## config.mk

```make
export PLATFORM = asap7
export DESIGN_NAME = mem_arbiter
export DESIGN_NICKNAME = d
export VERILOG_FILES = /design/src/rtl/mem_arb_pkg.sv /design/src/rtl/mem_arbiter.sv
export SDC_FILE = /design/constraint.sdc
export NUM_CORES = 1
export LEC_CHECK = 0
export ABC_AREA = 1
export BUFFER_PORTS_ARGS = -buffer_cell BUFx2_ASAP7_75t_R
export CAP_MARGIN = 5
export CORE_MARGIN = 1.5
export CORE_UTILIZATION = 53
export CORNER = TC
export DETAILED_ROUTE_END_ITERATION = 12
export GPL_ROUTABILITY_DRIVEN = 0
export HOLD_SLACK_MARGIN = 8.0
export PLACE_DENSITY = 0.88
export RECOVER_POWER = 25
export SLEW_MARGIN = 15
export SYNTH_ARGS = -nofsm -noshare
export SYNTH_HDL_FRONTEND = slang
export SYNTH_SLANG_ARGS = --single-unit
```

## constraint.sdc

```tcl
# times in ps, capacitances in fF
create_clock -name clk -period 1107 [get_ports clk]
set_input_delay 332.1 -clock clk [delete_from_list [all_inputs] [get_ports clk]]
set_output_delay 332.1 -clock clk [all_outputs]
set_load 2 [all_outputs]
```

## src/rtl/mem_arb_pkg.sv

```systemverilog
// Shared types and constants for the memory arbiter.
//   state_e     : arbiter FSM states
//   owner_e     : which requester owns the outstanding read
//   FUNCT3_WORD : access code driven for fetches and while the port is idle
package mem_arb_pkg;

   typedef enum logic [1:0] {
      ST_IDLE    = 2'd0,
      ST_RD_WAIT = 2'd1,
      ST_WR      = 2'd2
   } state_e;

   typedef enum logic {
      OWN_FETCH = 1'b0,
      OWN_DATA  = 1'b1
   } owner_e;

   localparam logic [2:0] FUNCT3_WORD = 3'b010;

endpackage

```

## src/rtl/mem_arbiter.sv

```systemverilog
// mem_arbiter: shares one memory port between an instruction-fetch requester
// and a data (load/store) requester, with a single transaction in flight.
//
// Parameters
//   MEM_LATENCY  cycles (1..7) from address sample edge to valid mem_read_data
// Ports
//   clk, reset                     clock, asynchronous active-high reset
//   if_req/if_addr                 fetch request (held until if_gnt)
//   if_gnt/if_rvalid/if_rdata      fetch accept pulse, read-data pulse, data
//   d_req/d_we/d_funct3/d_addr/d_wdata   data request (held until d_gnt)
//   d_gnt/d_rvalid/d_rdata         data accept pulse, load-data pulse, data
//   mem_*                          registered memory port drive / read data
//   busy                           high whenever the FSM is not idle
// Configuration
//   ARB_ROUND_ROBIN_EN  defined   : on a tie, grant the requester not granted last
//                       undefined : fixed priority, data over fetch
module mem_arbiter
   import mem_arb_pkg::*;
#(
   parameter int unsigned MEM_LATENCY = 1
) (
   input  logic        clk,
   input  logic        reset,
   input  logic        if_req,
   input  logic [31:0] if_addr,
   output logic        if_gnt,
   output logic        if_rvalid,
   output logic [31:0] if_rdata,
   input  logic        d_req,
   input  logic        d_we,
   input  logic [2:0]  d_funct3,
   input  logic [31:0] d_addr,
   input  logic [31:0] d_wdata,
   output logic        d_gnt,
   output logic        d_rvalid,
   output logic [31:0] d_rdata,
   output logic        mem_write_mem,
   output logic [2:0]  mem_funct3,
   output logic [31:0] mem_write_address,
   output logic [31:0] mem_write_data,
   output logic [31:0] mem_read_address,
   input  logic [31:0] mem_read_data,
   output logic        busy
);

   localparam logic [2:0] LAT = 3'(MEM_LATENCY);

   state_e      r_state;
   state_e      w_state_nxt;
   logic [2:0]  r_cnt;
   owner_e      r_owner;
   logic        r_we;
   logic [2:0]  r_funct3;
   logic [31:0] r_wr_addr;
   logic [31:0] r_wdata;
   logic [31:0] r_rd_addr;

   logic        w_gnt_if;
   logic        w_gnt_d;
   logic        w_rd_done;

`ifdef ARB_ROUND_ROBIN_EN
   owner_e      r_last_own;
`endif

   // Next state and combinational grants. Grants are masked while reset is
   // asserted so a held request cannot be acknowledged during reset.
   always_comb begin
      w_state_nxt = r_state;
      w_gnt_if    = 1'b0;
      w_gnt_d     = 1'b0;
      w_rd_done   = 1'b0;
      case (r_state)
         ST_IDLE: begin
            if (!reset) begin
`ifdef ARB_ROUND_ROBIN_EN
               if (d_req && if_req) begin
                  w_gnt_d  = (r_last_own == OWN_FETCH);
                  w_gnt_if = (r_last_own == OWN_DATA);
               end else begin
                  w_gnt_d  = d_req;
                  w_gnt_if = if_req;
               end
`else
               w_gnt_d  = d_req;
               w_gnt_if = if_req & ~d_req;
`endif
               if (w_gnt_d)
                  w_state_nxt = d_we ? ST_WR : ST_RD_WAIT;
               else if (w_gnt_if)
                  w_state_nxt = ST_RD_WAIT;
            end
         end
         ST_RD_WAIT: begin
            // Counter reaching zero marks the cycle the memory word is valid.
            if (r_cnt == 3'd0) begin
               w_rd_done   = 1'b1;
               w_state_nxt = ST_IDLE;
            end
         end
         ST_WR:   w_state_nxt = ST_IDLE;
         default: w_state_nxt = ST_IDLE;
      endcase
   end

   always_ff @(posedge clk or posedge reset) begin
      if (reset) begin
         r_state   <= ST_IDLE;
         r_cnt     <= 3'd0;
         r_owner   <= OWN_FETCH;
         r_we      <= 1'b0;
         r_funct3  <= FUNCT3_WORD;
         r_wr_addr <= 32'd0;
         r_wdata   <= 32'd0;
         r_rd_addr <= 32'd0;
      end else begin
         r_state <= w_state_nxt;
         case (r_state)
            ST_IDLE: begin
               if (w_gnt_d) begin
                  r_owner  <= OWN_DATA;
                  r_funct3 <= d_funct3;
                  if (d_we) begin
                     r_wr_addr <= d_addr;
                     r_wdata   <= d_wdata;
                     r_we      <= 1'b1;
                  end else begin
                     r_rd_addr <= d_addr;
                     r_cnt     <= LAT;
                  end
               end else if (w_gnt_if) begin
                  r_owner   <= OWN_FETCH;
                  r_funct3  <= FUNCT3_WORD;
                  r_rd_addr <= if_addr;
                  r_cnt     <= LAT;
               end
            end
            ST_RD_WAIT: begin
               // Return the port to its idle drive as the read completes.
               if (r_cnt == 3'd0)
                  r_funct3 <= FUNCT3_WORD;
               else
                  r_cnt <= r_cnt - 3'd1;
            end
            ST_WR: begin
               r_we     <= 1'b0;
               r_funct3 <= FUNCT3_WORD;
            end
            default: ;
         endcase
      end
   end

`ifdef ARB_ROUND_ROBIN_EN
   always_ff @(posedge clk or posedge reset) begin
      if (reset)
         r_last_own <= OWN_FETCH;
      else if (w_gnt_d)
         r_last_own <= OWN_DATA;
      else if (w_gnt_if)
         r_last_own <= OWN_FETCH;
   end
`endif

   assign if_gnt    = w_gnt_if;
   assign d_gnt     = w_gnt_d;
   assign if_rvalid = w_rd_done & (r_owner == OWN_FETCH);
   assign d_rvalid  = w_rd_done & (r_owner == OWN_DATA);
   assign if_rdata  = if_rvalid ? mem_read_data : 32'd0;
   assign d_rdata   = d_rvalid  ? mem_read_data : 32'd0;

   assign mem_write_mem     = r_we;
   assign mem_funct3        = r_funct3;
   assign mem_write_address = r_wr_addr;
   assign mem_write_data    = r_wdata;
   assign mem_read_address  = r_rd_addr;
   assign busy              = (r_state != ST_IDLE);

endmodule

```

# After elaboration in Yosys (flattened, before gate mapping)
# Cells that the tools add are included.
# classes
n_eq_ne	11
n_bitwise	5
n_reduce_logical	14
add_sub_neg	1
mux	31
# ops
op	count
two-way mux 32 bit	5
two-way mux 3 bit	7
AND reduction 3 bit	5
inequality test 2 bit, second input constant	6
two-way mux 1 bit	10
two-way mux 2 bit	5
inequality test 3 bit, second input constant	3
one-hot mux 3 bit (3 select lines)	1
nonzero test 2 bit	4
one-hot mux 3 bit (2 select lines)	1
one-hot mux 2 bit (2 select lines)	1
AND reduction 4 bit	1
AND 1 bit	3
zero test 3 bit	1
nonzero test 3 bit	1
subtractor 3 x 1 -> 3 bit, second input constant	1
== test 2 x 1 -> 1 bit, second input constant	1
== test 2 bit, second input constant	1
zero test 2 bit	1
inverter 1 bit	2
one-hot mux 1 bit (2 select lines)	1
AND reduction 2 bit	1
# word_totals
regBits	106
output_inout_bits	169
in_bits	136

# Logic depth before layout (Yosys ltp)
# Gate-level depths: netlist of the first run.
# depth
depth_word	7
depth_mapped	8
mapped_depth_nobuf	6

# Worst setup path after synthesis of the first run
# No wires, ideal clock.
# synth_timing
path_kind	input-to-output
startpoint	in reset
endpoint	out d_gnt
arrival_ps	574.0
cell_stages	3
path_slack_ps	200.9
path_buffers	0
cell_sequence	INVx2 -> NAND2x1 -> NOR2x2
# synth_via
elab_chain_len	2
# synth_rtl
element	line	source
start, declared	mem_arbiter.sv:23	input logic reset,
two-way mux 1 bit	mem_arbiter.sv:75	if (!reset) begin
two-way mux 1 bit	mem_arbiter.sv:73	case (r_state)
end, declared	mem_arbiter.sv:34	output logic d_gnt,
# Every way passes these cells.

# Worst setup path in the final report of the first run
# Ends and elaborated chain as after synthesis.

==> results by group, run 1 <==
Power and ir drop
  – PD cells: 5370 nW/um2
  – Peak supply drop: roughly 1.5 mV
  – Clk pwr share: 0.103
  – Sw Pwr: about 0.00024 W
  – Internal: approximately 0.00037 W
  – Leakage power: just under 80 nW
  – Switch share: 0.398
  – Comb pwr share: 0.515
  – Reg power frac: 0.383

Cells and area
  – Area of the multi-input gates: around 35 um2
  – Share of layout cells above drive strength 1: 0.382
  – Diode count: 0
  – Fin util: 0.718
  – Register area: about 40 um2
  – Filler cells: 840
  – Area growth, synth to finish: 31.3%
  – Nets@finish: about 1200

Setup path
  – Worst Path Buf+Inv: 3
  – Most frequent CP cell: BUFx2
  – CP top delay family: buffers and inverters
  – R2R Path Start: r_state[1]$_DFFE_PP0P_
  – Critical path, cell by cell: BUFx2 > INVx3 > NAND2x1 > NOR2x1 > BUFx2
  – CP startpoint: reset
  – Crit path max fanout: 50
  – Worst Setup Start Kind: input port
  – CP Data Required Time: around 770 ps
  – Critical path class: input port to output port
  – Critical Path Sink Type: output port
  – Slowest-stage cell, CP: INVx3
  – Slowest stage delay, CP: roughly 60 ps
  – Critical Path AT: approximately 530 ps

Clock network
  – CTS resizes: 0
  – Clock slew at reported path FFs: a little under 30 ps
  – CTS hold repair buffers: 0
  – CTS H-Tree Depth: 3
  – Post-CTS setup buffers: 0
  – Later-pin clock latency in the skew report: ~67 ps
  – CTS Buffer Depth: 2
  – Clk sink count: 106
  – Root Driver: BUFx4
  – Num CTS Buffers: 9
  – TritonCTS clock tree: built

Yosys
  – Most frequent cell after synthesis: INVx1
  – Cell Area, Synth: between 80 and 90 um2
  – Top_reg_cell synth: DFFASRHQNx1
  – Post-synthesis sequential area ratio: 0.464
  – Commonest cells in the netlist: INVx1 (143), DFFASRHQNx1 (106), NAND2x1 (103)
  – Ys async rst share: 1.00
  – Synth Register Bits: ~110
  – Synth cell types: 23
  – Synth area leaders: DFFASRHQNx1 (46%), NAND2x1 (10%), OAI21x1 (9.3%)
  – Synthesis Warnings: 1
  – Mean Syn Cell Area: about 0.13 um2
  – Mapped Cells: about 650
  – Share of the synthesized area in the top cell type: 0.464
  – Synth area leader: DFFASRHQNx1

Timing
  – Final Hold Vio Count: 0
  – Setup violators final: 0
  – Total negative slack: 0 ps
  – Relative slew slack: 0.0918
  – Fin crit period: ~860 ps
  – Fmax: approximately 1200 MHz
  – RSZ-0062 raised after global routing: false
  – Final Cycle Share: 0.775
  – Fin. max-slew vios: 0
  – Worst Skew: between 4 and 5 ps
  – Least-Margin Pin Slew: ~290 ps

Global routing
  – Largest net degree at the start of global routing: 67
  – First-pass GRT wire length: 3.45 mm
  – Tot GR Track Use: 0.109
  – Global route overflow: 0
  – Vias in the first global route: between 6000 and 7000

Flow run
  – Max cap viols: 0

Hold path
  – HP Start: mem_funct3[0]$_DFFE_PP0P_
  – Hold Crit Class: flip-flop to flip-flop

Place
  – Hpwl dp: ~1.8 mm
  – I/O Buffers: 304

Detailed routing
  – Routed wire per std cell: 1.99 um
  – Antenna Nets Post-Route: 0
  – Remaining routing DRC violations: 0
  – Initial DRC count: between 200 and 250
  – Drt pass-1 iters: 4
  – Routed wire length: 2.27 mm
  – DR vias: between 7000 and 8000
  – Via/cell ratio: a little over 6

Floorplan
  – Die outline height: between 15 and 20 um
  – Starting Density: 0.547
  – Num ports: a little over 300
  – Core area: roughly 160 um2
  – Die width: approximately 16 um
  – Cell row count: 46
  – Die area: 249 um2

Outcome
  – Status: finished, final reports clean
[power by group through the flow]
stage	Clock, W	Combinational [W]	Sequential [W]
after detailed placement	0	0.000316	0.000237
after global placement	0	0.000312	0.000237
after floorplan	0	0.000226	0.000233
final	0.0000627	0.000315	0.000234
after CTS	0.0000632	0.000317	0.000234
after global routing	0.0000665	0.000331	0.000238
[stage by stage]
step	cell area, um2	cells	hold WS, ps	worst slack [ps]	power, W
floorplan	91.2	757	54.9	201	0.000458
global placement	112	1122	56.5	261	0.000549
detailed placement	112	1122	57.3	255	0.000553
CTS	114	1138	55.9	258	0.000614
global route	114	1138	57.1	236	0.000635
finish	114	1138	55.7	249	0.000611
[cells in the final DEF (no fill, tap or decap)]
master       count
AOI211x1         1
OA21x2          66
INVx1          143
NAND3x1          1
BUFx4            9
AND2x2           3
AND4x1           1
BUFx3            3
AOI21x1          6
BUFx8            3
INVx2            1
NAND2x2          2
BUFx2          306
NOR2x1          75
NOR3x1           1
BUFx6f           2
NAND2x1        103
DFFASRHQNx1    106
TIEHIx1        106
INVx6            1
INVx3            3
OR2x2            1
AO21x1          34
OAI21x1         69
[final timing paths]
check | depth (start not counted) | endpoint | slack, ps
max | 5 | d_gnt | 249
min | 1 | mem_funct3[0]$_DFFE_PP0P_ | 56
max reg2reg | 5 | mem_write_address[9]$_DFFE_PP0P_ | 691
min reg2reg | 1 | mem_funct3[0]$_DFFE_PP0P_ | 56
max in group asynchronous | 3 | mem_funct3[1]$_DFFE_PP1P_ | 540
min in group asynchronous | 2 | mem_write_data[20]$_DFFE_PP0P_ | 295
[cell families (layout without fill, tap and decap cells)]
family,Yosys count,after routing,synth area share
compound gates,176,176,0.215
buf+inv,182,471,0.128
flops,106,106,0.464
simple gates,187,187,0.193
other cells,1,106,0.000505
[layout make-up]
cell class | count | share of cell area
clock buffer | 13 | 0.0133
clock inverter | 3 | 0.00231
inverter | 145 | 0.0562
multi-input combinational | 363 | 0.310
sequential | 106 | 0.353
tap | 92 | 0.0236
tie | 106 | 0.0408
timing repair buffer | 310 | 0.200
[worst register-to-register path, stage by stage (launching register included)]
cell         delay, ps
DFFASRHQNx1         87
NAND2x2             33
NOR2x1              41
NAND2x2             76
BUFx6f              57
OA21x2             104
[layer usage]
| metal | vias to the layer above | global-route usage | wire, um |
|---|---|---|---|
| M1 | 2629 | - | - |
| M4 | 199 | 0.0545 | 323 |
| M6 | 2 | 0 | 0 |
| M3 | 575 | 0.196 | 977 |
| M2 | 3633 | 0.241 | 771 |
| M7 | - | 0 | 0 |
| M5 | 4 | 0.0500 | 194 |
[flip-flops by register name (all words and copies together) (netlist names)]
name               flops
mem_read_address      32
mem_write_address     32
mem_write_data        32
mem_funct3             3
r_cnt                  3
r_state                2
mem_write_mem          1
r_owner                1
Note: power is estimated with default switching activity, not from simulation.
==> run 2: changes to the inputs <==
Settings changed: CORE_UTILIZATION 53 to 45, PLACE_DENSITY 0.88 to 0.79.
Clock period 1107 ps to 700 ps, I/O delays scaled along.
==> run 2 against run 1 <==
Effect of this change: utilization fell by 10 points; count of clock-buffer cells in the layout did not move; final cell count rose by 0.79%; critical path depth rose by 2; hold slack improved by 0.15 ps; via count fell by 1.2%; global-route usage fell by 1.3 points; critical endpoint is now d_rdata[3].
==> results by group, run 2 (synthesized netlist as in run 1, its figures left out) <==
Hold path
  – Hold Crit Class: flip-flop to flip-flop
  – Hold Path End: mem_funct3[2]$_DFFE_PP0P_
  – Hold Path Depth: 1
  – HP Start: mem_funct3[2]$_DFFE_PP0P_

Timing
  – Relative slew slack: 0.177
  – Worst Skew: 4.81 ps
  – Fin crit period: 601 ps
  – RSZ-0062 raised after global routing: false
  – Final Hold Vio Count: 0
  – Total negative slack: 0 ps
  – Hold WS: between 50 and 60 ps
  – Fmax: 1660 MHz
  – Fin. max-slew vios: 0
  – Final Cycle Share: 0.858
  – Least-Margin Pin Slew: approximately 260 ps
  – Setup violators final: 0

Setup path
  – Critical Path Sink Type: output port
  – Critical Path AT: roughly 390 ps
  – CP startpoint: r_state[0]$_DFFE_PP0P_
  – R2R setup slack: ~320 ps
  – Worst Setup Start Kind: flip-flop
  – Crit path max fanout: 33
  – CP Data Required Time: 490 ps
  – R2R depth: 5
  – Critical path class: flip-flop to output port
  – R2R Path Start: r_state[1]$_DFFE_PP0P_
  – Crit Reg-Reg Endpoint: mem_write_address[13]$_DFFE_PP0P_

Floorplan
  – Die outline height: 16.9 um
  – Cell row count: 50
  – Core area: around 190 um2
  – Starting Density: 0.464
  – Die width: between 15 and 20 um
  – Num ports: 305
  – Die area: roughly 280 um2

Global routing
  – First-pass GRT wire length: about 3.5 mm
  – Vias in the first global route: approximately 6500
  – Global route overflow: 0
  – Largest net degree at the start of global routing: between 60 and 70
  – Tot GR Track Use: 0.0957

Cells and area
  – Share of layout cells above drive strength 1: 0.384
  – Diode count: 0
  – Nets@finish: 1178
  – Filler cells: around 1100
  – Commonest non-fill, non-tap cell in the layout: BUFx2
  – Area growth, synth to finish: 32.4%
  – Most frequent cells in the layout: BUFx2 (306), INVx1 (143), DFFASRHQNx1 (106), TIEHIx1 (106), NAND2x1 (103)
  – Fin util: 0.614
  – Fin area: between 100 and 150 um2

Place
  – Hpwl dp: approximately 1.8 mm
  – Post-placement cell area: ~110 um2
  – I/O Buffers: about 300

Power and ir drop
  – PnR Total Power: slightly below 0.001 W
  – PD cells: around 8500 nW/um2
  – Reg power frac: 0.379
  – Leakage power: 79.6 nW
  – Sw Pwr: a little under 0.0004 W
  – Peak supply drop: 2.35 mV
  – Clk pwr share: 0.112
  – Switch share: 0.397
  – Comb pwr share: 0.509
  – Internal: a little under 0.0006 W

Detailed routing
  – Max layer used: M5
  – Drt pass-1 iters: 4
  – M3 Wirelength: around 940 um
  – Via/cell ratio: ~6
  – Antenna Nets Post-Route: 0
  – Routed length on M4: roughly 290 um
  – Remaining routing DRC violations: 0
  – Routed wire length: approximately 2.3 mm
  – Initial DRC count: ~120
  – DR vias: ~7000
  – Routed wire per std cell: about 2.0 um
  – Wl on M2: approximately 860 um

Clock network
  – Later-pin clock latency in the skew report: around 67 ps
  – Root Driver: BUFx4
  – Clk sink count: between 100 and 150
  – CTS H-Tree Depth: 3
  – CTS Buffer Depth: 2
  – Num CTS Buffers: 9
  – TritonCTS clock tree: built
  – Clock slew at reported path FFs: 30 ps
  – CTS hold repair buffers: 0
  – CTS resizes: 0
  – Post-CTS setup buffers: 0

Outcome
  – Status: finished, final reports clean

Flow run
  – Max cap viols: 0
run 2: cell types whose count changed in the layout (fill, tap and decap cells not counted), sizes merged:
cell,previous run,this run
BUF,323,324
INV,148,147
CKINVDC,0,1
run 2: area by class of cell:
class	count	area [um2]	area share
multi-input combinational	363	35.3	0.308
tie	106	4.64	0.0404
inverter	145	6.39	0.0557
timing repair buffer	311	23.0	0.200
sequential	106	40.2	0.351
tap	100	2.92	0.0254
clock buffer	13	1.71	0.0149
clock inverter	3	0.510	0.00445
run 2: metrics by stage:
step | setup WS (ps) | std cells
floorplan | 38.1 | 757
global placement | 122 | 1131
detailed placement | 120 | 1131
CTS | 100 | 1147
global route | 83.7 | 1147
finish | 99.1 | 1147
run 2: power by group through the flow:
stage                     sequential [W]  combinational, W  clock (W)
final                           0.000370          0.000497   0.000109
after global routing            0.000375          0.000524   0.000116
after CTS                       0.000370          0.000501   0.000110
after detailed placement        0.000376          0.000499          0
after global placement          0.000376          0.000495          0
after floorplan                 0.000368          0.000357          0
run 2: how the worst max path moves through the flow:
stage	end	slack, ps
final	d_rdata[3]	99
after global routing	if_rdata[5]	84
after CTS	if_rdata[5]	100
after detailed placement	mem_read_address[10]$_DFFE_PP0P_	120
after global placement	mem_read_address[10]$_DFFE_PP0P_	122
after floorplan	d_gnt	38
run 2: worst max-delay path, cell delays in order, from the launching register on:
cell	delay (ps)
DFFASRHQNx1	75
INVx1	26
NAND2x1	35
NOR2x1	37
NAND2x1	18
BUFx3	64
NOR2x1	27
BUFx2	29
run 2: metal layers:
layer | GRT usage | vias to the layer above
M1 | - | 2631
M2 | 0.226 | 3577
M3 | 0.165 | 549
M4 | 0.0390 | 204
M5 | 0.0453 | 0
M6 | 0 | 0
M7 | 0 | -
